The PDK used here is ASAP7 with modified .lib files: the timing, capacitance and power values were changed, while the .lef, .gds and wire RC files are unchanged. All results below are for the modified .lib, and differ from what the original PDK gives.

## src/rtl/multu_seq_rc.sv

```systemverilog
// Sequential shift-add unsigned multiplier with a mod-3 residue self-check,
// an optional single recompute on mismatch and a saturating mismatch counter.
module multu_seq_rc #(
  parameter int unsigned W     = 4,
  parameter int unsigned RETRY = 1
) (
  input  logic             clk,
  input  logic             rst,
  input  logic             in_valid,
  output logic             in_ready,
  input  logic [W-1:0]     a,
  input  logic [W-1:0]     b,
  input  logic             fi_en,
  output logic             out_valid,
  input  logic             out_ready,
  output logic [2*W-1:0]   p,
  output logic             err,
  output logic [7:0]       err_cnt
);

  localparam int unsigned CntW = $clog2(W);

  typedef enum logic [1:0] {StIdle, StCalc, StCheck, StDone} state_e;

  state_e            state_q, state_d;
  logic [W-1:0]      a_q, a_d, b_q, b_d;
  logic [1:0]        res_a_q, res_a_d, res_b_q, res_b_d;
  logic [2*W-1:0]    acc_q, acc_d;
  logic [CntW-1:0]   cnt_q, cnt_d;
  logic              attempt_q, attempt_d;
  logic              err_q, err_d;
  logic [7:0]        err_cnt_q, err_cnt_d;

  logic [2*W-1:0]    partial;
  logic [1:0]        acc_mod, exp_mod;
  logic              mismatch;

  assign partial  = {{W{1'b0}}, a_q} << cnt_q;
  assign acc_mod  = 2'(32'(acc_q) % 32'd3);
  assign exp_mod  = 2'((32'(res_a_q) * 32'(res_b_q)) % 32'd3);
  assign mismatch = (acc_mod != exp_mod);

  always_comb begin
    state_d   = state_q;
    a_d       = a_q;
    b_d       = b_q;
    res_a_d   = res_a_q;
    res_b_d   = res_b_q;
    acc_d     = acc_q;
    cnt_d     = cnt_q;
    attempt_d = attempt_q;
    err_d     = err_q;
    err_cnt_d = err_cnt_q;
    unique case (state_q)
      StIdle: begin
        if (in_valid) begin
          a_d       = a;
          b_d       = b;
          res_a_d   = 2'(32'(a) % 32'd3);
          res_b_d   = 2'(32'(b) % 32'd3);
          acc_d     = '0;
          cnt_d     = '0;
          attempt_d = 1'b0;
          state_d   = StCalc;
        end
      end
      StCalc: begin
        // Fault strobe flips bit 0 after this edge's partial-product add.
        acc_d = (b_q[cnt_q] ? acc_q + partial : acc_q) ^ {{(2*W-1){1'b0}}, fi_en};
        cnt_d = cnt_q + CntW'(1);
        if (cnt_q == CntW'(W - 1)) begin
          state_d = StCheck;
        end
      end
      StCheck: begin
        if (!mismatch) begin
          err_d   = 1'b0;
          state_d = StDone;
        end else begin
          if (err_cnt_q != 8'hff) begin
            err_cnt_d = err_cnt_q + 8'd1;
          end
          if ((RETRY != 0) && !attempt_q) begin
            attempt_d = 1'b1;
            acc_d     = '0;
            cnt_d     = '0;
            state_d   = StCalc;
          end else begin
            err_d   = 1'b1;
            state_d = StDone;
          end
        end
      end
      StDone: begin
        if (out_ready) begin
          state_d = StIdle;
        end
      end
      default: state_d = StIdle;
    endcase
  end

  always_ff @(posedge clk or posedge rst) begin
    if (rst) begin
      state_q   <= StIdle;
      a_q       <= '0;
      b_q       <= '0;
      res_a_q   <= '0;
      res_b_q   <= '0;
      acc_q     <= '0;
      cnt_q     <= '0;
      attempt_q <= 1'b0;
      err_q     <= 1'b0;
      err_cnt_q <= '0;
    end else begin
      state_q   <= state_d;
      a_q       <= a_d;
      b_q       <= b_d;
      res_a_q   <= res_a_d;
      res_b_q   <= res_b_d;
      acc_q     <= acc_d;
      cnt_q     <= cnt_d;
      attempt_q <= attempt_d;
      err_q     <= err_d;
      err_cnt_q <= err_cnt_d;
    end
  end

  assign in_ready  = (state_q == StIdle);
  assign out_valid = (state_q == StDone);
  assign p         = acc_q;
  assign err       = err_q;
  assign err_cnt   = err_cnt_q;

endmodule

```

## config.mk

```make
export PLATFORM = asap7
export DESIGN_NAME = multu_seq_rc
export DESIGN_NICKNAME = d
export VERILOG_FILES = /design/src/rtl/multu_seq_rc.sv
export SDC_FILE = /design/constraint.sdc
export NUM_CORES = 1
export LEC_CHECK = 0
export BC_NLDM_LIB_FILES = /design/modified/asap7sc7p5t_AO_RVT_FF_nldm_211120.lib /design/modified/asap7sc7p5t_INVBUF_RVT_FF_nldm_220122.lib /design/modified/asap7sc7p5t_OA_RVT_FF_nldm_211120.lib /design/modified/asap7sc7p5t_SIMPLE_RVT_FF_nldm_211120.lib /design/modified/asap7sc7p5t_SEQ_RVT_FF_nldm_220123.lib
export BUFFER_PORTS_ARGS = -buffer_cell BUFx2_ASAP7_75t_R
export CORE_MARGIN = 3
export CORE_UTILIZATION = 34
export CORNER = BC
export DETAILED_ROUTE_END_ITERATION = 6
export GPL_TIMING_DRIVEN = 0
export PLACE_DENSITY_LB_ADDON = 0.2
export SLEW_MARGIN = 0
export SYNTH_ARGS = -nofsm -noshare
export SYNTH_HDL_FRONTEND = slang
export SYNTH_SLANG_ARGS = --single-unit
export TNS_END_PERCENT = 10
```

## constraint.sdc

```tcl
# times in ps, capacitances in fF
create_clock -name clk -period 300 [get_ports clk]
set_input_delay 90 -clock clk [delete_from_list [all_inputs] [get_ports clk]]
set_output_delay 90 -clock clk [all_outputs]
set_load 1 [all_outputs]
```

## asap7_excerpts/config.mk

```make
# Excerpt of asap7/config.mk
# A value set with ?= is a default, which the design's own settings replace.
export DONT_USE_CELLS          = *x1p*_ASAP7* *xp*_ASAP7*
export DONT_USE_CELLS          += SDF* ICG*
export PLACE_DENSITY ?= 0.60
export MIN_ROUTING_LAYER       ?= M2
export MIN_CLK_ROUTING_LAYER   ?= M4
export MAX_ROUTING_LAYER       ?= M7
```

## asap7_excerpts/tech.lef

```lef
# Excerpt of asap7/lef/asap7_tech_1x_201209.lef
LAYER M1
  TYPE ROUTING ;
  DIRECTION VERTICAL ;
  PITCH 0.036 ;
  WIDTH 0.018 ;
END M1
LAYER M2
  TYPE ROUTING ;
  DIRECTION HORIZONTAL ;
  WIDTH 0.018 ;
  PITCH 0.045 0.036 ;
END M2
LAYER M3
  TYPE ROUTING ;
  DIRECTION VERTICAL ;
  PITCH 0.036 ;
  WIDTH 0.018 ;
END M3
LAYER M4
  TYPE ROUTING ;
  DIRECTION HORIZONTAL ;
  PITCH 0.048 ;
  WIDTH 0.024 ;
END M4
LAYER M5
  TYPE ROUTING ;
  DIRECTION VERTICAL ;
  PITCH 0.048 ;
  WIDTH 0.024 ;
END M5
LAYER M6
  TYPE ROUTING ;
  DIRECTION HORIZONTAL ;
  PITCH 0.064 ;
  WIDTH 0.032 ;
END M6
LAYER M7
  TYPE ROUTING ;
  DIRECTION VERTICAL ;
  PITCH 0.064 ;
  WIDTH 0.032 ;
  TYPE ROUTING ;
  DIRECTION VERTICAL ;
END M7
# Excerpt of asap7/lef/asap7sc7p5t_28_R_1x_220121a.lef
SITE asap7sc7p5t
  CLASS CORE ;
  SIZE 0.054 BY 0.270 ;
END asap7sc7p5t
```

## asap7_excerpts/setRC.tcl

```tcl
# Excerpt of asap7/setRC.tcl
# kohm/um and fF/um, for estimates until the routed wires are extracted.
set_layer_rc -layer M2 -resistance 4.62311E-02 -capacitance 1.84542E-01
set_layer_rc -layer M3 -resistance 3.63251E-02 -capacitance 1.53955E-01
set_layer_rc -layer M4 -resistance 2.03083E-02 -capacitance 1.89434E-01
set_layer_rc -layer M5 -resistance 1.93005E-02 -capacitance 1.71593E-01
set_layer_rc -layer M6 -resistance 1.18619E-02 -capacitance 1.76146E-01
set_layer_rc -layer M7 -resistance 1.25311E-02 -capacitance 1.47030E-01
set_wire_rc -signal -resistance 3.23151E-02 -capacitance 1.73323E-01
set_wire_rc -clock -resistance 5.13971E-02 -capacitance 1.44549E-01
```

## asap7_excerpts/modified/cells.lib

```liberty
/* Modified .lib (not the original ASAP7 values) */
/* An excerpt, not the whole library; the values are the modified ones that the flow read. Cells:
   for some kinds of gate, the type with the most instances after synthesis of the first run. It
   also covers part of the worst setup path after layout of the first run. Delay tables are given
   for some arcs of that path, cut to the rows and columns near its slews and loads. Where several
   tables fit an arc's edges, the slowest sets its delay; tables that set no delay on this path are
   left out. The other tables are samples, cut to their first index points. Units and nominal
   conditions, the same in each file, are given once. Everything else is left out. */
/* /design/modified/asap7sc7p5t_AO_RVT_FF_nldm_211120.lib (modified) */
library (asap7sc7p5t_AO_RVT_FF_nldm_211120) {
  delay_model : table_lookup;
  capacitive_load_unit (1,ff);
  leakage_power_unit : "1pW";
  time_unit : "1ps";
  voltage_unit : "1V";
  input_threshold_pct_fall : 50;
  input_threshold_pct_rise : 50;
  nom_voltage : 0.77;
  output_threshold_pct_fall : 50;
  output_threshold_pct_rise : 50;
  slew_lower_threshold_pct_fall : 10;
  slew_lower_threshold_pct_rise : 10;
  slew_upper_threshold_pct_fall : 90;
  slew_upper_threshold_pct_rise : 90;
  lu_table_template (delay_template_7x7_x1) {
    variable_1 : input_net_transition;
    variable_2 : total_output_net_capacitance;
  }
  cell (AO32x2_ASAP7_75t_R) {
    area : 0.13122;
    pin (Y) {
      direction : output;
      function : "(A1 * A2 * A3) + (B1 * B2)";
      timing () {
        related_pin : "A3";
        timing_sense : positive_unate;
        timing_type : combinational;
        when : "(A1 * A2 * B1 * !B2)";
        cell_fall (delay_template_7x7_x1) {
          index_1 ("5, 10, 20");
          index_2 ("2.88, 5.76");
          values ( \
            "21.6852, 25.0744", \
            "22.5558, 25.9424", \
            "24.3324, 27.7255" \
          );
        }
      }
    }
    pin (A1) {
      direction : input;
      capacitance : 0.663068;
      rise_capacitance : 0.657631;
      fall_capacitance : 0.663068;
    }
    pin (A2) {
      direction : input;
      capacitance : 0.554062;
      rise_capacitance : 0.554062;
      fall_capacitance : 0.550495;
    }
    pin (A3) {
      direction : input;
      capacitance : 0.610314;
      rise_capacitance : 0.610314;
      fall_capacitance : 0.606042;
    }
    pin (B1) {
      direction : input;
      capacitance : 0.575084;
      rise_capacitance : 0.575084;
      fall_capacitance : 0.574897;
    }
    pin (B2) {
      direction : input;
      capacitance : 0.523485;
      rise_capacitance : 0.523485;
      fall_capacitance : 0.517852;
    }
  }
  cell (AOI21x1_ASAP7_75t_R) {
    area : 0.11664;
    leakage_power () {
      value : 85.6402;
    }
    pin (Y) {
      direction : output;
      function : "(!A1 * !B) + (!A2 * !B)";
    }
    pin (A1) {
      direction : input;
      capacitance : 1.46295;
      rise_capacitance : 1.44347;
      fall_capacitance : 1.46295;
    }
    pin (A2) {
      direction : input;
      capacitance : 1.28593;
      rise_capacitance : 1.28483;
      fall_capacitance : 1.28593;
    }
    pin (B) {
      direction : input;
      capacitance : 1.46511;
      rise_capacitance : 1.46511;
      fall_capacitance : 1.46217;
    }
  }
}
/* /design/modified/asap7sc7p5t_INVBUF_RVT_FF_nldm_220122.lib (modified) */
library (asap7sc7p5t_INVBUF_RVT_FF_nldm_211120) {
  lu_table_template (delay_template_7x7_x1) {
    variable_1 : input_net_transition;
    variable_2 : total_output_net_capacitance;
  }
  cell (BUFx2_ASAP7_75t_R) {
    area : 0.0729;
    leakage_power () {
      value : 83.4995;
    }
    pin (Y) {
      direction : output;
      function : "A";
    }
    pin (A) {
      direction : input;
      capacitance : 0.542419;
      rise_capacitance : 0.542419;
      fall_capacitance : 0.542104;
    }
  }
  cell (BUFx4f_ASAP7_75t_R) {
    area : 0.11664;
    pin (Y) {
      direction : output;
      function : "A";
      timing () {
        related_pin : "A";
        timing_sense : positive_unate;
        timing_type : combinational;
        cell_fall (delay_template_7x7_x1) {
          index_1 ("20, 40, 80");
          index_2 ("5.76, 11.52");
          values ( \
            "20.3058, 24.2019", \
            "25.1571, 29.1697", \
            "31.9226, 36.1231" \
          );
        }
      }
    }
    pin (A) {
      direction : input;
      capacitance : 1.02455;
      rise_capacitance : 1.02455;
      fall_capacitance : 1.02403;
    }
  }
  cell (INVx1_ASAP7_75t_R) {
    area : 0.04374;
    leakage_power () {
      value : 27.3976;
    }
    pin (Y) {
      direction : output;
      function : "!A";
      timing () {
        related_pin : "A";
        timing_sense : negative_unate;
        timing_type : combinational;
        cell_rise (delay_template_7x7_x1) {
          index_1 ("5, 10, 20");
          index_2 ("0.72, 1.44");
          values ( \
            "4.63325, 6.39499", \
            "5.95176, 7.89517", \
            "7.81771, 10.3991" \
          );
        }
      }
    }
    pin (A) {
      direction : input;
      capacitance : 0.55381;
      rise_capacitance : 0.553779;
      fall_capacitance : 0.55381;
    }
  }
}
/* /design/modified/asap7sc7p5t_OA_RVT_FF_nldm_211120.lib (modified) */
library (asap7sc7p5t_OA_RVT_FF_nldm_211120) {
  lu_table_template (delay_template_7x7_x1) {
    variable_1 : input_net_transition;
    variable_2 : total_output_net_capacitance;
  }
  power_lut_template (power_template_7x7_x1) {
    variable_1 : input_transition_time;
    variable_2 : total_output_net_capacitance;
  }
  cell (OA21x2_ASAP7_75t_R) {
    area : 0.10206;
    leakage_power () {
      value : 100.634;
    }
    pin (Y) {
      direction : output;
      function : "(A1 * B) + (A2 * B)";
      timing () {
        related_pin : "B";
        timing_sense : positive_unate;
        timing_type : combinational;
        when : "(A1 * !A2)";
        cell_fall (delay_template_7x7_x1) {
          index_1 ("5, 10, 20, 40");
          index_2 ("1.44, 2.88");
          values ( \
            "8.47797, 9.94888", \
            "9.60242, 11.0741", \
            "11.713, 13.1983", \
            "14.7492, 16.3318" \
          );
        }
      }
      internal_power () {
        related_pin : "B";
        when : "(!A1 * A2)";
        rise_power (power_template_7x7_x1) {
          index_1 ("5, 10");
          index_2 ("1.44, 2.88, 5.76");
          values ( \
            "0.404613, 0.423338, 0.444203", \
            "0.393618, 0.4111, 0.433075" \
          );
        }
      }
    }
    pin (A1) {
      direction : input;
      capacitance : 0.469951;
      rise_capacitance : 0.463691;
      fall_capacitance : 0.469951;
    }
    pin (A2) {
      direction : input;
      capacitance : 0.492852;
      rise_capacitance : 0.492852;
      fall_capacitance : 0.4928;
    }
    pin (B) {
      direction : input;
      capacitance : 0.483604;
      rise_capacitance : 0.483604;
      fall_capacitance : 0.478232;
    }
  }
}
/* /design/modified/asap7sc7p5t_SIMPLE_RVT_FF_nldm_211120.lib (modified) */
library (asap7sc7p5t_SIMPLE_RVT_FF_nldm_250407) {
  lu_table_template (delay_template_7x7) {
    variable_1 : input_net_transition;
    variable_2 : total_output_net_capacitance;
  }
  power_lut_template (power_template_7x7) {
    variable_1 : input_transition_time;
    variable_2 : total_output_net_capacitance;
  }
  cell (AND2x2_ASAP7_75t_R) {
    area : 0.08748;
    cell_leakage_power : 95.959;
    leakage_power () {
      value : 95.959;
    }
    pin (Y) {
      direction : output;
      function : "(A * B)";
    }
    pin (A) {
      direction : input;
      capacitance : 0.475043;
      rise_capacitance : 0.475043;
      fall_capacitance : 0.465558;
    }
    pin (B) {
      direction : input;
      capacitance : 0.484689;
      rise_capacitance : 0.483957;
      fall_capacitance : 0.484689;
    }
  }
  cell (AND5x1_ASAP7_75t_R) {
    area : 0.11664;
    pin (Y) {
      direction : output;
      function : "(A * B * C * D * E)";
      timing () {
        related_pin : "D";
        timing_sense : positive_unate;
        timing_type : combinational;
        cell_fall (delay_template_7x7) {
          index_1 ("5, 10");
          index_2 ("5.76, 11.52");
          values ( \
            "17.7806, 26.2457", \
            "18.8497, 27.3201" \
          );
        }
      }
    }
    pin (A) {
      direction : input;
      capacitance : 0.475256;
      rise_capacitance : 0.473688;
      fall_capacitance : 0.475256;
    }
    pin (B) {
      direction : input;
      capacitance : 0.437673;
      rise_capacitance : 0.437673;
      fall_capacitance : 0.429163;
    }
    pin (C) {
      direction : input;
      capacitance : 0.436486;
      rise_capacitance : 0.436486;
      fall_capacitance : 0.427217;
    }
    pin (D) {
      direction : input;
      capacitance : 0.436215;
      rise_capacitance : 0.436215;
      fall_capacitance : 0.426439;
    }
    pin (E) {
      direction : input;
      capacitance : 0.47074;
      rise_capacitance : 0.47074;
      fall_capacitance : 0.460233;
    }
  }
  cell (MAJx2_ASAP7_75t_R) {
    area : 0.13122;
    cell_leakage_power : 131.059;
    leakage_power () {
      value : 131.059;
    }
    pin (Y) {
      direction : output;
      function : "(A * B) + (A * C) + (B * C)";
      timing () {
        related_pin : "A";
        timing_sense : positive_unate;
        timing_type : combinational;
        cell_rise (delay_template_7x7) {
          index_1 ("5, 10");
          index_2 ("1.44, 2.88, 5.76");
          values ( \
            "10.7173, 12.3754, 15.212", \
            "11.6488, 13.3043, 16.134" \
          );
        }
      }
    }
    pin (A) {
      direction : input;
      capacitance : 0.547874;
      rise_capacitance : 0.547874;
      fall_capacitance : 0.54762;
    }
    pin (B) {
      direction : input;
      capacitance : 1.03808;
      rise_capacitance : 1.02891;
      fall_capacitance : 1.03808;
    }
    pin (C) {
      direction : input;
      capacitance : 0.89396;
      rise_capacitance : 0.891843;
      fall_capacitance : 0.89396;
    }
  }
  cell (NAND2x1_ASAP7_75t_R) {
    area : 0.08748;
    cell_leakage_power : 56.9578;
    leakage_power () {
      value : 56.9578;
    }
    pin (Y) {
      direction : output;
      function : "(!A) + (!B)";
      timing () {
        related_pin : "A";
        timing_sense : negative_unate;
        timing_type : combinational;
        cell_rise (delay_template_7x7) {
          index_1 ("5, 10");
          index_2 ("0.72, 1.44, 2.88");
          values ( \
            "5.35091, 6.73247, 9.41802", \
            "6.48185, 7.87166, 10.5755" \
          );
        }
      }
    }
    pin (A) {
      direction : input;
      capacitance : 0.895553;
      rise_capacitance : 0.895553;
      fall_capacitance : 0.867607;
    }
    pin (B) {
      direction : input;
      capacitance : 0.896856;
      rise_capacitance : 0.89552;
      fall_capacitance : 0.896856;
    }
  }
  cell (NOR2x1_ASAP7_75t_R) {
    area : 0.08748;
    cell_leakage_power : 33.4872;
    leakage_power () {
      value : 33.4872;
    }
    pin (Y) {
      direction : output;
      function : "(!A * !B)";
      timing () {
        related_pin : "A";
        timing_sense : negative_unate;
        timing_type : combinational;
        cell_rise (delay_template_7x7) {
          index_1 ("5, 10");
          index_2 ("0.72, 1.44, 2.88");
          values ( \
            "5.14832, 6.5817, 9.3852", \
            "6.07307, 7.5522, 10.3697" \
          );
        }
      }
    }
    pin (A) {
      direction : input;
      capacitance : 1.1657;
      rise_capacitance : 1.12644;
      fall_capacitance : 1.1657;
    }
    pin (B) {
      direction : input;
      capacitance : 1.18148;
      rise_capacitance : 1.18148;
      fall_capacitance : 1.17939;
    }
  }
  cell (OR3x1_ASAP7_75t_R) {
    area : 0.08748;
    cell_leakage_power : 58.2454;
    leakage_power () {
      value : 58.2454;
    }
    pin (Y) {
      direction : output;
      function : "(A) + (B) + (C)";
      internal_power () {
        related_pin : "C";
        rise_power (power_template_7x7) {
          index_1 ("5, 10, 20");
          index_2 ("0.72, 1.44, 2.88");
          values ( \
            "0.543379, 0.561161, 0.575756", \
            "0.529852, 0.543992, 0.56074", \
            "0.517163, 0.529807, 0.545391" \
          );
        }
      }
    }
    pin (A) {
      direction : input;
      capacitance : 0.496808;
      rise_capacitance : 0.496808;
      fall_capacitance : 0.495875;
    }
    pin (B) {
      direction : input;
      capacitance : 0.466022;
      rise_capacitance : 0.45711;
      fall_capacitance : 0.466022;
    }
    pin (C) {
      direction : input;
      capacitance : 0.491164;
      rise_capacitance : 0.481204;
      fall_capacitance : 0.491164;
    }
  }
  cell (OR5x1_ASAP7_75t_R) {
    area : 0.11664;
    pin (Y) {
      direction : output;
      function : "(A) + (B) + (C) + (D) + (E)";
      timing () {
        related_pin : "B";
        timing_sense : positive_unate;
        timing_type : combinational;
        cell_fall (delay_template_7x7) {
          index_1 ("5, 10, 20");
          index_2 ("0.72, 1.44");
          values ( \
            "24.5809, 27.4105", \
            "25.4321, 28.2537", \
            "27.2746, 30.0986" \
          );
        }
      }
    }
    pin (A) {
      direction : input;
      capacitance : 0.431178;
      rise_capacitance : 0.431178;
      fall_capacitance : 0.429731;
    }
    pin (B) {
      direction : input;
      capacitance : 0.397083;
      rise_capacitance : 0.388424;
      fall_capacitance : 0.397083;
    }
    pin (C) {
      direction : input;
      capacitance : 0.39556;
      rise_capacitance : 0.386481;
      fall_capacitance : 0.39556;
    }
    pin (D) {
      direction : input;
      capacitance : 0.395869;
      rise_capacitance : 0.386084;
      fall_capacitance : 0.395869;
    }
    pin (E) {
      direction : input;
      capacitance : 0.426853;
      rise_capacitance : 0.416445;
      fall_capacitance : 0.426853;
    }
  }
  cell (TIEHIx1_ASAP7_75t_R) {
    area : 0.04374;
    cell_leakage_power : 1.04646;
    leakage_power () {
      value : 1.04646;
    }
    pin (H) {
      direction : output;
      function : "1";
    }
  }
  cell (XNOR2x2_ASAP7_75t_R) {
    area : 0.16038;
    cell_leakage_power : 109.599;
    leakage_power () {
      value : 109.599;
    }
    pin (Y) {
      direction : output;
      function : "(A * B) + (!A * !B)";
      timing () {
        related_pin : "A";
        timing_sense : non_unate;
        timing_type : combinational;
        cell_rise (delay_template_7x7) {
          index_1 ("5, 10");
          index_2 ("1.44, 2.88, 5.76");
          values ( \
            "15.1368, 16.792, 19.7637", \
            "15.9802, 17.6394, 20.608" \
          );
        }
      }
    }
    pin (A) {
      direction : input;
      capacitance : 1.11471;
      rise_capacitance : 1.1081;
      fall_capacitance : 1.11471;
    }
    pin (B) {
      direction : input;
      capacitance : 1.04477;
      rise_capacitance : 1.04477;
      fall_capacitance : 0.945764;
    }
  }
}
/* /design/modified/asap7sc7p5t_SEQ_RVT_FF_nldm_220123.lib (modified) */
library (asap7sc7p5t_SEQ_RVT_FF_nldm_220123) {
  lu_table_template (delay_template_7x7) {
    variable_1 : input_net_transition;
    variable_2 : total_output_net_capacitance;
  }
  power_lut_template (passive_power_template_7x1) {
    variable_1 : input_transition_time;
  }
  cell (DFFASRHQNx1_ASAP7_75t_R) {
    area : 0.37908;
    leakage_power () {
      value : 226.898;
    }
    pin (QN) {
      direction : output;
      function : "IQN";
      timing () {
        related_pin : "CLK";
        timing_sense : non_unate;
        timing_type : rising_edge;
        cell_fall (delay_template_7x7) {
          index_1 ("5, 10, 20");
          index_2 ("1.44, 2.88, 5.76");
          values ( \
            "33.5658, 38.808, 46.8036", \
            "34.8417, 40.0844, 48.0777", \
            "37.1623, 42.4123, 50.4059" \
          );
        }
      }
    }
    pin (CLK) {
      direction : input;
      capacitance : 0.483026;
      rise_capacitance : 0.483026;
      fall_capacitance : 0.48284;
      internal_power () {
        when : "(!D * !RESETN * !SETN * !QN)";
        rise_power (passive_power_template_7x1) {
          index_1 ("5, 10");
          values ( \
            "0.632205, 0.623057" \
          );
        }
      }
    }
    pin (D) {
      direction : input;
      capacitance : 0.598492;
      rise_capacitance : 0.598492;
      fall_capacitance : 0.595691;
    }
    pin (RESETN) {
      direction : input;
      capacitance : 0.770793;
      rise_capacitance : 0.770793;
      fall_capacitance : 0.768291;
    }
    pin (SETN) {
      direction : input;
      capacitance : 1.11788;
      rise_capacitance : 1.11563;
      fall_capacitance : 1.11788;
    }
    ff (IQN,IQNN) {
      clear : "!SETN";
      clocked_on : "CLK";
      next_state : "!D";
      preset : "!RESETN";
    }
  }
}
```

The following results are with the modified .lib, not the original.
======== Word-level counts from Yosys, hierarchy flattened ========
Index checks and enable logic that the tools add are counted.
operators by class
  order comparisons ....................... 1
  $mul .................................... 1
  eq/ne operators ......................... 12
  divide/modulo/power cells ............... 4
  reduce and logical (&&, ||, !) cells .... 9
  bitwise gates (word level) .............. 1
  shifts and indexed selects .............. 1
  add/subtract/negate cells ............... 3
  mux-type cells .......................... 22
operator list
  operator                                             number
  modulo 4 x 2 -> 32 bit, second input constant        3
  modulo 8 x 2 -> 32 bit, second input constant        1
  2-to-1 mux 8 bit                                     4
  case mux 8 bit (3 select lines)                      1
  2-to-1 mux 2 bit                                     8
  inequality test 2 bit, second input constant         5
  AND reduction 3 bit                                  3
  adder 8 x 1 -> 8 bit, second input constant          1
  adder 8 bit                                          1
  inequality test 8 bit, second input constant         1
  case mux 2 bit (4 select lines)                      1
  left shift 4 x 2 -> 8 bit                            1
  bitwise XOR 8 x 1 -> 8 bit                           1
  equality test 2 bit, second input constant           3
  case mux 2 bit (3 select lines)                      1
  2-to-1 mux 1 bit                                     5
  multiplier 2 x 2 -> 4 bit                            1
  AND reduction 2 bit                                  2
  AND reduction 4 bit                                  1
  < comparator 2 x 3 -> 1 bit, second input constant   1
  nonzero test 3 bit                                   1
  adder 2 x 1 -> 2 bit, second input constant          1
  binary-select mux 1 bit (select 2 bit)               1
  equality test 2 x 1 -> 1 bit, second input constant  1
  5 further kinds                                      5
word-level totals
  register bits after elaboration ......... 34
  word-level logic and storage cells ...... 64
  output and inout bits ................... 19

======== Longest topological paths before layout ========
Gate-level depths: netlist of the first run.
  depth after elaboration ................. 5
  mapped depth ............................ 14
  depth with buffers taken out ............ 12

======== Worst setup path before layout of the first run ========
Ideal clock, no wire load.
  kind .................................... flip-flop to flip-flop
  from .................................... register acc_q[3], in the netlist p[3]
  to ...................................... register cnt_q[1]
  cell stages (with the launch flop) ...... 11
  path slack .............................. 67.4 ps
  arrival ................................. 220.2 ps
  period minus slack after synthesis ...... 232.6 ps
  required time ........................... 287.6 ps
  path through ............................ DFFASRHQNx1 BUFx4f OR4x1 AO21x1 AO22x2 AND3x2 AND5x1 OR4x2 OR3x2 AO32x2 OAI22x1
between the ends
  word-level cells in the longest chain between the ends .. 4
RTL lines
  element                                 RTL line  text
  start, declared                         28        logic [2*W-1:0] acc_q, acc_d;
  start signal, assigned                  110       acc_q <= '0;
  start signal, assigned                  121       acc_q <= acc_d;
  modulo 8 x 2 -> 32 bit                  39        assign acc_mod = 2'(32'(acc_q) % 32'd3);
  inequality test 2 bit                   41        assign mismatch = (acc_mod != exp_mod);
  inequality test 2 bit (no source line)  --
  AND reduction 4 bit (no source line)    --
  end signal, assigned                    122       cnt_q <= cnt_d;
  end, declared                           29        logic [CntW-1:0] cnt_q, cnt_d;
Every way passes these cells.
A chain may end at the register's enable or synchronous reset.

======== Final worst setup path of the first run ========
Ends and elaborated chain as after synthesis.

======== The excerpt's cells in the synthesized netlist of the first run ========
cells by type
  library cell                   number  area of all instances (sq um)
  INVx1                          37      1.618
  DFFASRHQNx1                    34      12.889
  OR3x1                          25      2.187
  NAND2x1                        24      2.100
  OA21x2                         23      2.347
  AND2x2                         11      0.962
  BUFx2                          11      0.802
  AOI21x1                        9       1.050
  NOR2x1                         8       0.700
  XNOR2x2                        7       1.123
  MAJx2                          4       0.525
  OR5x1                          3       0.350
  AND5x1                         2       0.233
  AO32x2                         1       0.131
  BUFx4f                         1       0.117
  TIEHIx1                        1       0.044
  types not in the excerpt (34)  112     13.632
  all cells                      313     40.809

======== Worst setup path after layout of the first run, arc by arc ========
Loads are pin plus wire capacitance. Wire resistance can move a delay away from a plain table lookup.
launch
  kind .................................... flip-flop to flip-flop
  clock arrival at the launching flip-flop .. 42.0 ps
arcs
  library cell  arc      transitions  input wire delay (ps)  slew at the input (ps)  fanout  load (fF)  cell delay (ps)
  DFFASRHQNx1   CLK->QN  rise->fall   0.0                    15.8                    4       4.19       44.9
  BUFx4f        A->Y     fall->fall   0.4                    29.0                    10      8.98       24.1
  OR5x1         B->Y     fall->fall   1.3                    17.1                    1       0.77       26.9
  OA21x2        B->Y     fall->fall   0.1                    10.4                    2       2.47       10.7
  AO22x2        A2->Y    fall->fall   0.1                    7.4                     3       3.70       16.6
  AND3x2        A->Y     fall->fall   0.3                    10.6                    3       1.80       9.0
  AND5x1        D->Y     fall->fall   0.2                    4.9                     1       0.64       10.2
  OR4x2         D->Y     fall->fall   0.1                    4.0                     3       4.25       33.0
  OR3x2         A->Y     fall->fall   0.3                    18.0                    6       4.41       27.8
  AO32x2        A3->Y    fall->fall   0.9                    17.1                    3       3.43       24.4
  OAI22x1       A2->Y    fall->rise   0.3                    11.6                    1       0.72       6.3
at the end point
  arrival ................................. 279.7 ps
  required time ........................... 330.5 ps
  path slack .............................. 50.8 ps

The following results are with the modified .lib, not the original.
==> results of run 1 <==
path summary, 6_finish.rpt:
| path | startpoint | to | depth (start not counted) |
|---|---|---|---|
| max in group asynchronous | rst | cnt_q[1] | 2 |
| min in group asynchronous | rst | res_b_q[0] | 2 |
| worst min-delay path | res_a_q[0] | res_a_q[0] | 1 |
| worst max-delay path | p[3] | cnt_q[1] | 10 |
| worst max register to register | p[3] | cnt_q[1] | 10 |
| worst min register to register | res_a_q[0] | res_a_q[0] | 1 |
per-layer routing:
| metal | share of wire [%] | up-vias |
|---|---|---|
| M1 | - | 1181 |
| M2 | 39 | 1636 |
| M3 | 50 | 101 |
| M4 | 6.6 | 29 |
| M5 | 3.4 | 0 |
| M6 | 0 | 0 |
| M7 | 0 | - |
power groups by stage:
stage | Clock, mW | Combinational [mW] | Sequential, mW
global route | 0.112 | 1.41 | 0.525
finish | 0.103 | 1.35 | 0.520
global placement | 0 | 1.35 | 0.528
detailed placement | 0 | 1.36 | 0.529
floorplan | 0 | 1.24 | 0.522
CTS | 0.107 | 1.36 | 0.520
area by class of cell:
class                   instances  area share [%]
well taps                      78            4.79
plain buffers                  19            3.84
clock inverters                 2           0.307
clock buffers                   5            1.08
tie cells                      34            3.13
inverters                      43            4.43
flip-flops and latches         34            27.2
repair buffers                 31            4.76
multi-input cells             216            50.5
registers in the layout (all words and copies together) (netlist names), 2 cells and up:
signal / count
a_q: 4
b_q: 4
cnt_q: 2
err_cnt: 8
p: 8
res_a_q: 2
res_b_q: 2
state_q: 2
cells by family (layout without fill, tap and decap cells):
group / Yosys count / after routing
AOI/OAI and AO/OA: 87 / 87
xor gates and xnor gates: 12 / 12
adders and majority gates: 7 / 7
buffers and inverters: 62 / 100
DFF: 34 / 34
other: 1 / 34
and+or+nand+nor: 110 / 110
metrics by stage:
| stage | util, % | cells | worst slack [ps] | power (mW) |
|---|---|---|---|---|
| floorplan | - | 346 | 67.4 | 1.76 |
| global placement | 40.7 | 455 | 55.4 | 1.88 |
| finish | 41.3 | 462 | 50.8 | 1.97 |
| detailed placement | 40.7 | 455 | 55.1 | 1.88 |
| global route | 41.3 | 462 | 45.1 | 2.04 |
| CTS | 41.3 | 462 | 52.6 | 1.99 |
layout by cell type (no fill, tap or decap), drive strengths merged:
cell type	count
AND5	2
AO211	1
AND3	9
OAI21	12
OAI22	6
AO33	1
OR2	8
FA	3
BUF	55
AND4	4
NOR2	8
MAJ	4
OR3	28
DFFASRHQN	34
AOI211	1
AOI221	1
NAND3	2
AND2	11
OR5	3
AOI21	9
AO32	2
XOR2	5
NOR3	3
XNOR2	7
AO22	1
OR4	8
AO21	11
AOI22	5
OA211	13
OA21	23
INV	45
NAND2	24
TIEHI	34
OA22	1
==> results.yml, run 1 <==
clock_tree:
  clk_pin_slew_worst_paths_ps: 16
  root_buffer: "BUFx4"
  post-cts-setup-buffers: 0
  clock_sinks: 34
  post_cts_resized: 0
  hold_buffers: 0
  clock_path_buffers: 2
  cts_tree: "built"
  ctsHtreeMaxLevel: 2
  clk_latency_ps: 43
  numCtsBuffers: 5
finish:
  diodes: 0
  multi_input_area_sq_um: 24.0
  area_delta_synth_final_pct: 16.3
  ff_latch_area_sq_um: 12.9
  fin_nets: 400
  drive_above_1_share_pct: 38.8
  fin_area_sq_um: 47.4
  num-fill-cells: 620
run:
  drv_cap: 0
detailed_routing:
  wire_per_inst_um: 1.77
  vias_per_cell: 6.38
  dr_wl_m4_um: 54
  route.vias.total: 2947
  drtIter0Drc: 90
  dr.pass1.iters: 3
  drc_errors: 0
  postRouteAntennaNets: 0
  m3_wirelength_um: 412
  wl_um: 816
  m2Wirelength_um: 321
logic_synthesis:
  synthArstFlopShare_pct: 100
  ys_ff_latch: 34
  synthXorXnorAreaFrac_pct: 4.75
  yosysTopAreaCell: "DFFASRHQNx1"
  synth_flop_cell: "DFFASRHQNx1"
  avgSynthCellArea_sq_um: 0.130
  synth_comb_area_leader: "simple AND/OR/NAND/NOR gates"
  synth_commonest_cells: "INVx1, DFFASRHQNx1, OR3x1, NAND2x1, OA21x2"
  synth_compound_area_share_pct: 25.0
  ys.warnings.count: 1
  synthSimpleGateAreaFrac_pct: 26.2
  syn-cell-area_sq_um: 40.8
  ys_seq_area_share_pct: 31.6
  yosys.area.top_type_share_pct: 31.6
  synth.most_common_cell: "INVx1"
  synth_cells: 313
  ys_top_cells_by_area: "DFFASRHQNx1, OA21x2, OR3x1"
  ys_types: 50
  synthAdderAreaFrac_pct: 2.79
power:
  power_frac_clock_pct: 5.2
  power_frac_seq_pct: 26.4
  p_comb_share_pct: 68.4
  power.leakage_nw: 24.3
  switchingPower_mw: 0.657
  switching_share_pct: 33.3
  ir_drop_mv: 12.8
  p_int_mw: 1.31
  p_per_area_nw_per_um2: 41500
critical_path:
  cp_num_buf_inv: 1
  crit_required_ps: 331
  critPathKind: "flip-flop to flip-flop"
  cp-end-kind: "flip-flop"
  cpPeakStageDelay_ps: 45
  startpoint_type: "flip-flop"
  path_cells: "BUFx4f > OR5x1 > OA21x2 > AO22x2 > AND3x2 > AND5x1 > OR4x2 > OR3x2 > AO32x2 > OAI22x1"
  arrival_ps: 280
  cp_top_family: "simple AND/OR/NAND/NOR gates"
  r2r_setup_slack_ps: 51
  cpMaxStageDelayCell: "DFFASRHQNx1"
  critPathMaxFanout: 10
grt:
  grt_pass1_vias: 2694
  grtUsagem3_pct: 7.06
  grt_util_m2_pct: 7.53
  overflow: 0
  grt_util_m4_pct: 1.12
  grt_first_pass_wirelength_um: 1330
  grtUsageTotal_pct: 3.50
  grt_max_degree: 35
  busiest_layer: "M2"
timing:
  rsz0062_at_grt: "no"
  layout_min_cycle_time_ps: 249
  max_slew_margin_pct: 40.1
  setup_viol: 0
  skew_ps: 2.56
  fin_setup_tns_ps: 0
  slew_violations: 0
  hold_viol_final: 0
  max_freq_mhz: 4010
  worst_slew_pin_slew_ps: 192
  finalCritPeriodShare_pct: 83.1
  worst_hold_slack_ps: 28.7
die:
  num_rows: 39
  die_w_um: 17.0
  initial_core_util_pct: 35.5
  die-area_sq_um: 287
  die_h_um: 17.0
  core_area_sq_um: 115
  io-pin-count: 32
hold_path:
  hold_class: "flip-flop to flip-flop"
placement:
  numPortBuffers: 31
  dp_hpwl_um: 660
  place.gp.congestion: 0.540
  dpl_cell_area_sq_um: 46.8
outcome:
  outcome: "finished, final reports clean"
No activity file was read; power rests on OpenSTA's default activity.
==> inputs of run 2 (changes only) <==
Settings changed: ABC_AREA from default to 1.
Clock period 300 ps to 210 ps, I/O delays scaled along.
The following results are with the modified .lib, not the original.
==> results.yml, run 2 <==
finish:
  layout_common_cells: "INVx1, OAI21x1, BUFx2"
  diodes: 0
  area_delta_synth_final_pct: 18.0
  fin_area_sq_um: 48.2
  mostFrequentLayoutCell: "INVx1"
  fin_nets: 418
  drive_above_1_share_pct: 30.0
grt:
  grt_first_pass_wirelength_um: 1250
  grtUsageTotal_pct: 3.36
  overflow: 0
  grt_pass1_vias: 2654
  grt_max_degree: 35
timing:
  fin_setup_tns_ps: -175
  layout_min_cycle_time_ps: 225
  setup_viol: 20
  worst_hold_slack_ps: 29.0
  finalWorstSetupSlack_ps: -14.7
  worst_slew_pin_slew_ps: 200
  skew_ps: 2.53
  max_freq_mhz: 4450
  max_slew_margin_pct: 37.6
  hold_viol_final: 0
  rsz0062_at_grt: "yes"
  slew_violations: 0
  finalCritPeriodShare_pct: 107
critical_path:
  critPathMaxFanout: 5
  rr_startpoint: "p[7]"
  arrival_ps: 255
  cpMaxStageDelayCell: "DFFASRHQNx1"
  critPathKind: "flip-flop to flip-flop"
  cpPeakStageDelay_ps: 50
  startpoint_type: "flip-flop"
  cp-end-kind: "flip-flop"
  timing.rr.end: "cnt_q[0]"
  path_cells: "INVx4 > NAND2x2 > OAI21x1 > INVx1 > NAND2x1 > NAND2x1 > OAI21x1 > NAND2x1 > NAND2x1 > INVx2 > OAI21x1 > OAI21x1 > INVx2 > OAI21x1 > NAND2x1 > NAND2x1 > NAND2x2 > NAND2x2 > OAI21x1 > INVx3 > OAI21x1"
  crit_top_cell: "OAI21x1"
  r2r_cells: 21
  r2r_setup_slack_ps: -15
  crit_required_ps: 241
clock_tree:
  clk_latency_ps: 43
  ctsHtreeMaxLevel: 2
  clock_sinks: 34
  root_buffer: "BUFx4"
  clk_pin_slew_worst_paths_ps: 17
  clock_path_buffers: 2
  cts_tree: "built"
  numCtsBuffers: 5
  hold_buffers: 0
die:
  num_rows: 39
  die_w_um: 17.0
  core_area_sq_um: 115
  io-pin-count: 32
  die_h_um: 17.0
  die-area_sq_um: 287
  initial_core_util_pct: 35.5
detailed_routing:
  m3_wirelength_um: 382
  drtIter0Drc: 69
  m2Wirelength_um: 303
  dr_wl_m4_um: 69
  dr.pass1.iters: 2
  wire_per_inst_um: 1.61
  drc_errors: 0
  vias_per_cell: 5.79
  route.vias.total: 2784
  wl_um: 773
  postRouteAntennaNets: 0
logic_synthesis:
  ys_seq_area_share_pct: 31.6
  synth_cells: 326
  ys_top_cells_by_area: "DFFASRHQNx1, OAI21x1, NAND2x1"
  synth.most_common_cell: "INVx1"
  syn-cell-area_sq_um: 40.8
  ys_types: 31
  avgSynthCellArea_sq_um: 0.125
  synthArstFlopShare_pct: 100
  ys.warnings.count: 1
  yosys.area.top_type_share_pct: 31.6
  synth_flop_cell: "DFFASRHQNx1"
  synth_commonest_cells: "INVx1, OAI21x1, NAND2x1, DFFASRHQNx1, AO21x1"
  ys_ff_latch: 34
  yosysTopAreaCell: "DFFASRHQNx1"
power:
  p_per_area_nw_per_um2: 46000
  power.leakage_nw: 24.8
  ir_drop_mv: 12.3
placement:
  dpl_cell_area_sq_um: 46.8
  dp_hpwl_um: 628
  numPortBuffers: 31
  place.gp.congestion: 0.522
hold_path:
  min-delay-start: "err"
  hold_class: "flip-flop to flip-flop"
  hold_end: "err"
  whs_path_depth: 1
outcome:
  outcome: "complete, but fails checks"
  violations: "setup timing"
run:
  drv_cap: 0
==> run 2: worst max-delay path by stage <==
stage | depth (start not counted) | startpoint | endpoint
after floorplan | 21 | p[7] | p[2]
after global placement | 21 | p[7] | p[6]
after detailed placement | 21 | p[7] | p[6]
after CTS | 21 | p[7] | cnt_q[0]
after global routing | 21 | p[7] | cnt_q[0]
final | 21 | p[7] | cnt_q[0]
==> run 2: cell type report <==
| type | instances | area [sq um] |
|---|---|---|
| tap | 78 | 2.27 |
| clock buffer | 7 | 0.700 |
| clock inverter | 1 | 0.0729 |
| timing repair buffer | 35 | 2.61 |
| sequential | 34 | 12.9 |
| tie | 34 | 1.49 |
| fill | 654 | 66.7 |
| multi-input combinational | 218 | 24.0 |
| inverter | 64 | 3.16 |
| buffer | 10 | 0.962 |
==> run 2: power by group <==
group / switching [mW] / total [mW] / internal (mW)
registers: 0.0611 / 0.695 / 0.634
clock network: 0.0845 / 0.165 / 0.0805
logic: 0.686 / 1.36 / 0.671
total: 0.832 / 2.22 / 1.39
==> run 2: stage by stage <==
step	util, %	cells	setup WS, ps	power [mW]
CTS	41.9	480	-14.0	2.24
finish	41.9	481	-14.7	2.22
detailed placement	40.7	468	-22.5	2.05
global route	41.9	481	-26.4	2.31
floorplan	-	359	-7.13	1.90
global placement	40.7	468	-20.2	2.04
==> run 2: cell families (layout without fill, tap and decap cells) <==
family | after synthesis | after routing | share of synthesized area [%]
compound gates | 90 | 91 | 23.7
buf+inv | 74 | 117 | 9.90
xor+xnor | 13 | 13 | 5.11
other cells | 1 | 34 | 0.107
flops | 34 | 34 | 31.6
fa+ha+maj | 7 | 7 | 2.79
simple gates | 107 | 107 | 26.8
==> run 2: per-layer routing <==
| metal | vias to the layer above | global-route usage (%) | share of wire [%] |
|---|---|---|---|
| M1 | 1150 | - | - |
| M2 | 1537 | 6.92 | 39 |
| M3 | 75 | 6.81 | 49 |
| M4 | 22 | 1.71 | 8.9 |
| M5 | 0 | 0.887 | 2.3 |
| M6 | 0 | 0 | 0 |
| M7 | - | 0 | 0 |
==> run 2: timing repair <==
item	CTS	global route
pin swaps	2	6
gates cloned	1	0
setup endpoints to repair	21	22
setup buffers	3	1
resized for setup	3	1
==> run 2: worst max-delay path, delay by kind of cell (launching register included) <==
family / cells / cell delay (ps)
buffers and inverters: 5 / 37
AND/OR/NAND/NOR: 9 / 62
AO/OA/AOI/OAI: 7 / 59
flip-flops: 1 / 50
==> inputs of run 3 (changes only) <==
Settings changed: CORE_UTILIZATION 34 to 45, SKIP_CTS_REPAIR_TIMING from default to 1, TNS_END_PERCENT 10 to default.
The following results are with the modified .lib, not the original.
==> results.yml, run 3 (same netlist as run 2, synthesis figures left out) <==
clock_tree:
  root_buffer: "BUFx2"
  clock_sinks: 34
  clk_pin_slew_worst_paths_ps: 24
  ctsHtreeMaxLevel: 2
  clock_path_buffers: 2
  numCtsBuffers: 5
  clk_latency_ps: 39
  cts_tree: "built"
power:
  power_mw: 2.25
  ir_drop_mv: 9.11
  power.leakage_nw: 25.5
  p_per_area_nw_per_um2: 46400
die:
  initial_core_util_pct: 47.0
  num_rows: 34
  io-pin-count: 32
  die_h_um: 15.5
  die_w_um: 15.5
  core_area_sq_um: 86.8
  die-area_sq_um: 241
detailed_routing:
  postRouteAntennaNets: 0
  wire_per_inst_um: 1.57
  wl_um: 748
  drtIter0Drc: 34
  vias_per_cell: 5.90
  drc_errors: 0
  dr.pass1.iters: 4
  route.vias.total: 2807
critical_path:
  r2r_setup_slack_ps: -10
  arrival_ps: 248
  crit_path_end: "cnt_q[0]"
  crit_top_cell: "OAI21x1"
  crit_required_ps: 237
  timing.rr.end: "cnt_q[0]"
  cp-end-kind: "flip-flop"
  critPathKind: "flip-flop to flip-flop"
  cpMaxStageDelayCell: "DFFASRHQNx1"
  startpoint_type: "flip-flop"
  r2r_cells: 20
  startpoint: "p[7]"
  cpPeakStageDelay_ps: 44
  path_cells: "BUFx6f > NAND3x2 > INVx2 > OAI21x1 > NAND2x1 > OAI21x1 > NAND2x1 > NAND2x1 > INVx2 > OAI21x1 > OAI21x1 > INVx2 > OAI21x1 > NAND2x1 > NAND2x1 > NAND2x2 > NAND2x2 > OAI21x1 > INVx3 > OAI21x1"
  rr_startpoint: "p[7]"
  critPathMaxFanout: 5
finish:
  num-fill-cells: 516
  drive_above_1_share_pct: 30.9
  final_cells: 476
  mostFrequentLayoutCell: "INVx1"
  final_core_util_pct: 55.8
  fin_nets: 424
  diodes: 0
  layout_common_cells: "INVx1, BUFx2, OAI21x1"
  area_delta_synth_final_pct: 18.6
timing:
  worst_slew_pin_slew_ps: 189
  finalCritPeriodShare_pct: 105
  layout_min_cycle_time_ps: 220
  finalWorstSetupSlack_ps: -10.2
  slew_violations: 0
  rsz0062_at_grt: "yes"
  skew_ps: 4.02
  setup_viol: 19
  max_slew_margin_pct: 40.8
  fin_setup_tns_ps: -143
  max_freq_mhz: 4540
  hold_viol_final: 0
grt:
  overflow: 0
  grtUsageTotal_pct: 3.68
  grt_max_degree: 35
  grt_pass1_vias: 2571
  grt_first_pass_wirelength_um: 1180
placement:
  placed_cells: 458
  dp_hpwl_um: 602
  place_ws_ps: -21.8
  numPortBuffers: 31
  place.gp.congestion: 0.545
outcome:
  violations: "setup timing"
  outcome: "complete, but fails checks"
hold_path:
  hold_class: "flip-flop to flip-flop"
run:
  drv_cap: 0
==> run 3: changes by cell type in the layout (fill, tap and decap cells not counted), sizes merged <==
cell,delta
BUF,+6
INV,-1
==> run 3: routing by layer <==
metal | global-route usage (%) | wire length, um | vias up
M1 | - | - | 1161
M2 | 7.65 | 292 | 1541
M3 | 7.47 | 376 | 88
M4 | 2.00 | 66 | 17
M5 | 0.736 | 13 | 0
M6 | 0 | 0 | 0
M7 | 0 | 0 | -
==> run 3: cell type report <==
cell class,instances,area [sq um],share of cell area (%)
buffer,9,0.802,1.66
clock buffer,7,0.758,1.57
inverter,64,3.18,6.57
multi-input combinational,218,24.0,49.6
sequential,34,12.9,26.6
tap,68,1.98,4.10
tie,34,1.49,3.07
timing repair buffer,42,3.28,6.78
==> run 3: worst min path at each step <==
stage	startpoint	to	slack (ps)	depth (start not counted)
floorplan	err	err	27	1
global placement	err	err	28	1
detailed placement	err	err	29	1
CTS	err	err	29	1
global route	err	err	30	1
finish	err	err	29	1
==> run 3: stage by stage <==
stage                     instance area (sq um)  hold WS [ps]
after floorplan                            42.3          27.1
after detailed placement                   46.5          28.5
after global placement                     46.5          28.1
final                                      48.4          28.5
after global routing                       48.4          30.0
after CTS                                  47.3          28.9
==> run 3: critical path, delay by kind of cell, from the launching register on <==
| kind | cells | cell delay [ps] |
|---|---|---|
| simple gates | 8 | 56 |
| compound gates | 7 | 63 |
| buf+inv | 5 | 43 |
| flops | 1 | 44 |
==> run 3: power by group <==
group	switching, mW	internal, mW	total [mW]
registers	0.0660	0.632	0.698
clock network	0.0815	0.0831	0.165
logic	0.691	0.693	1.38
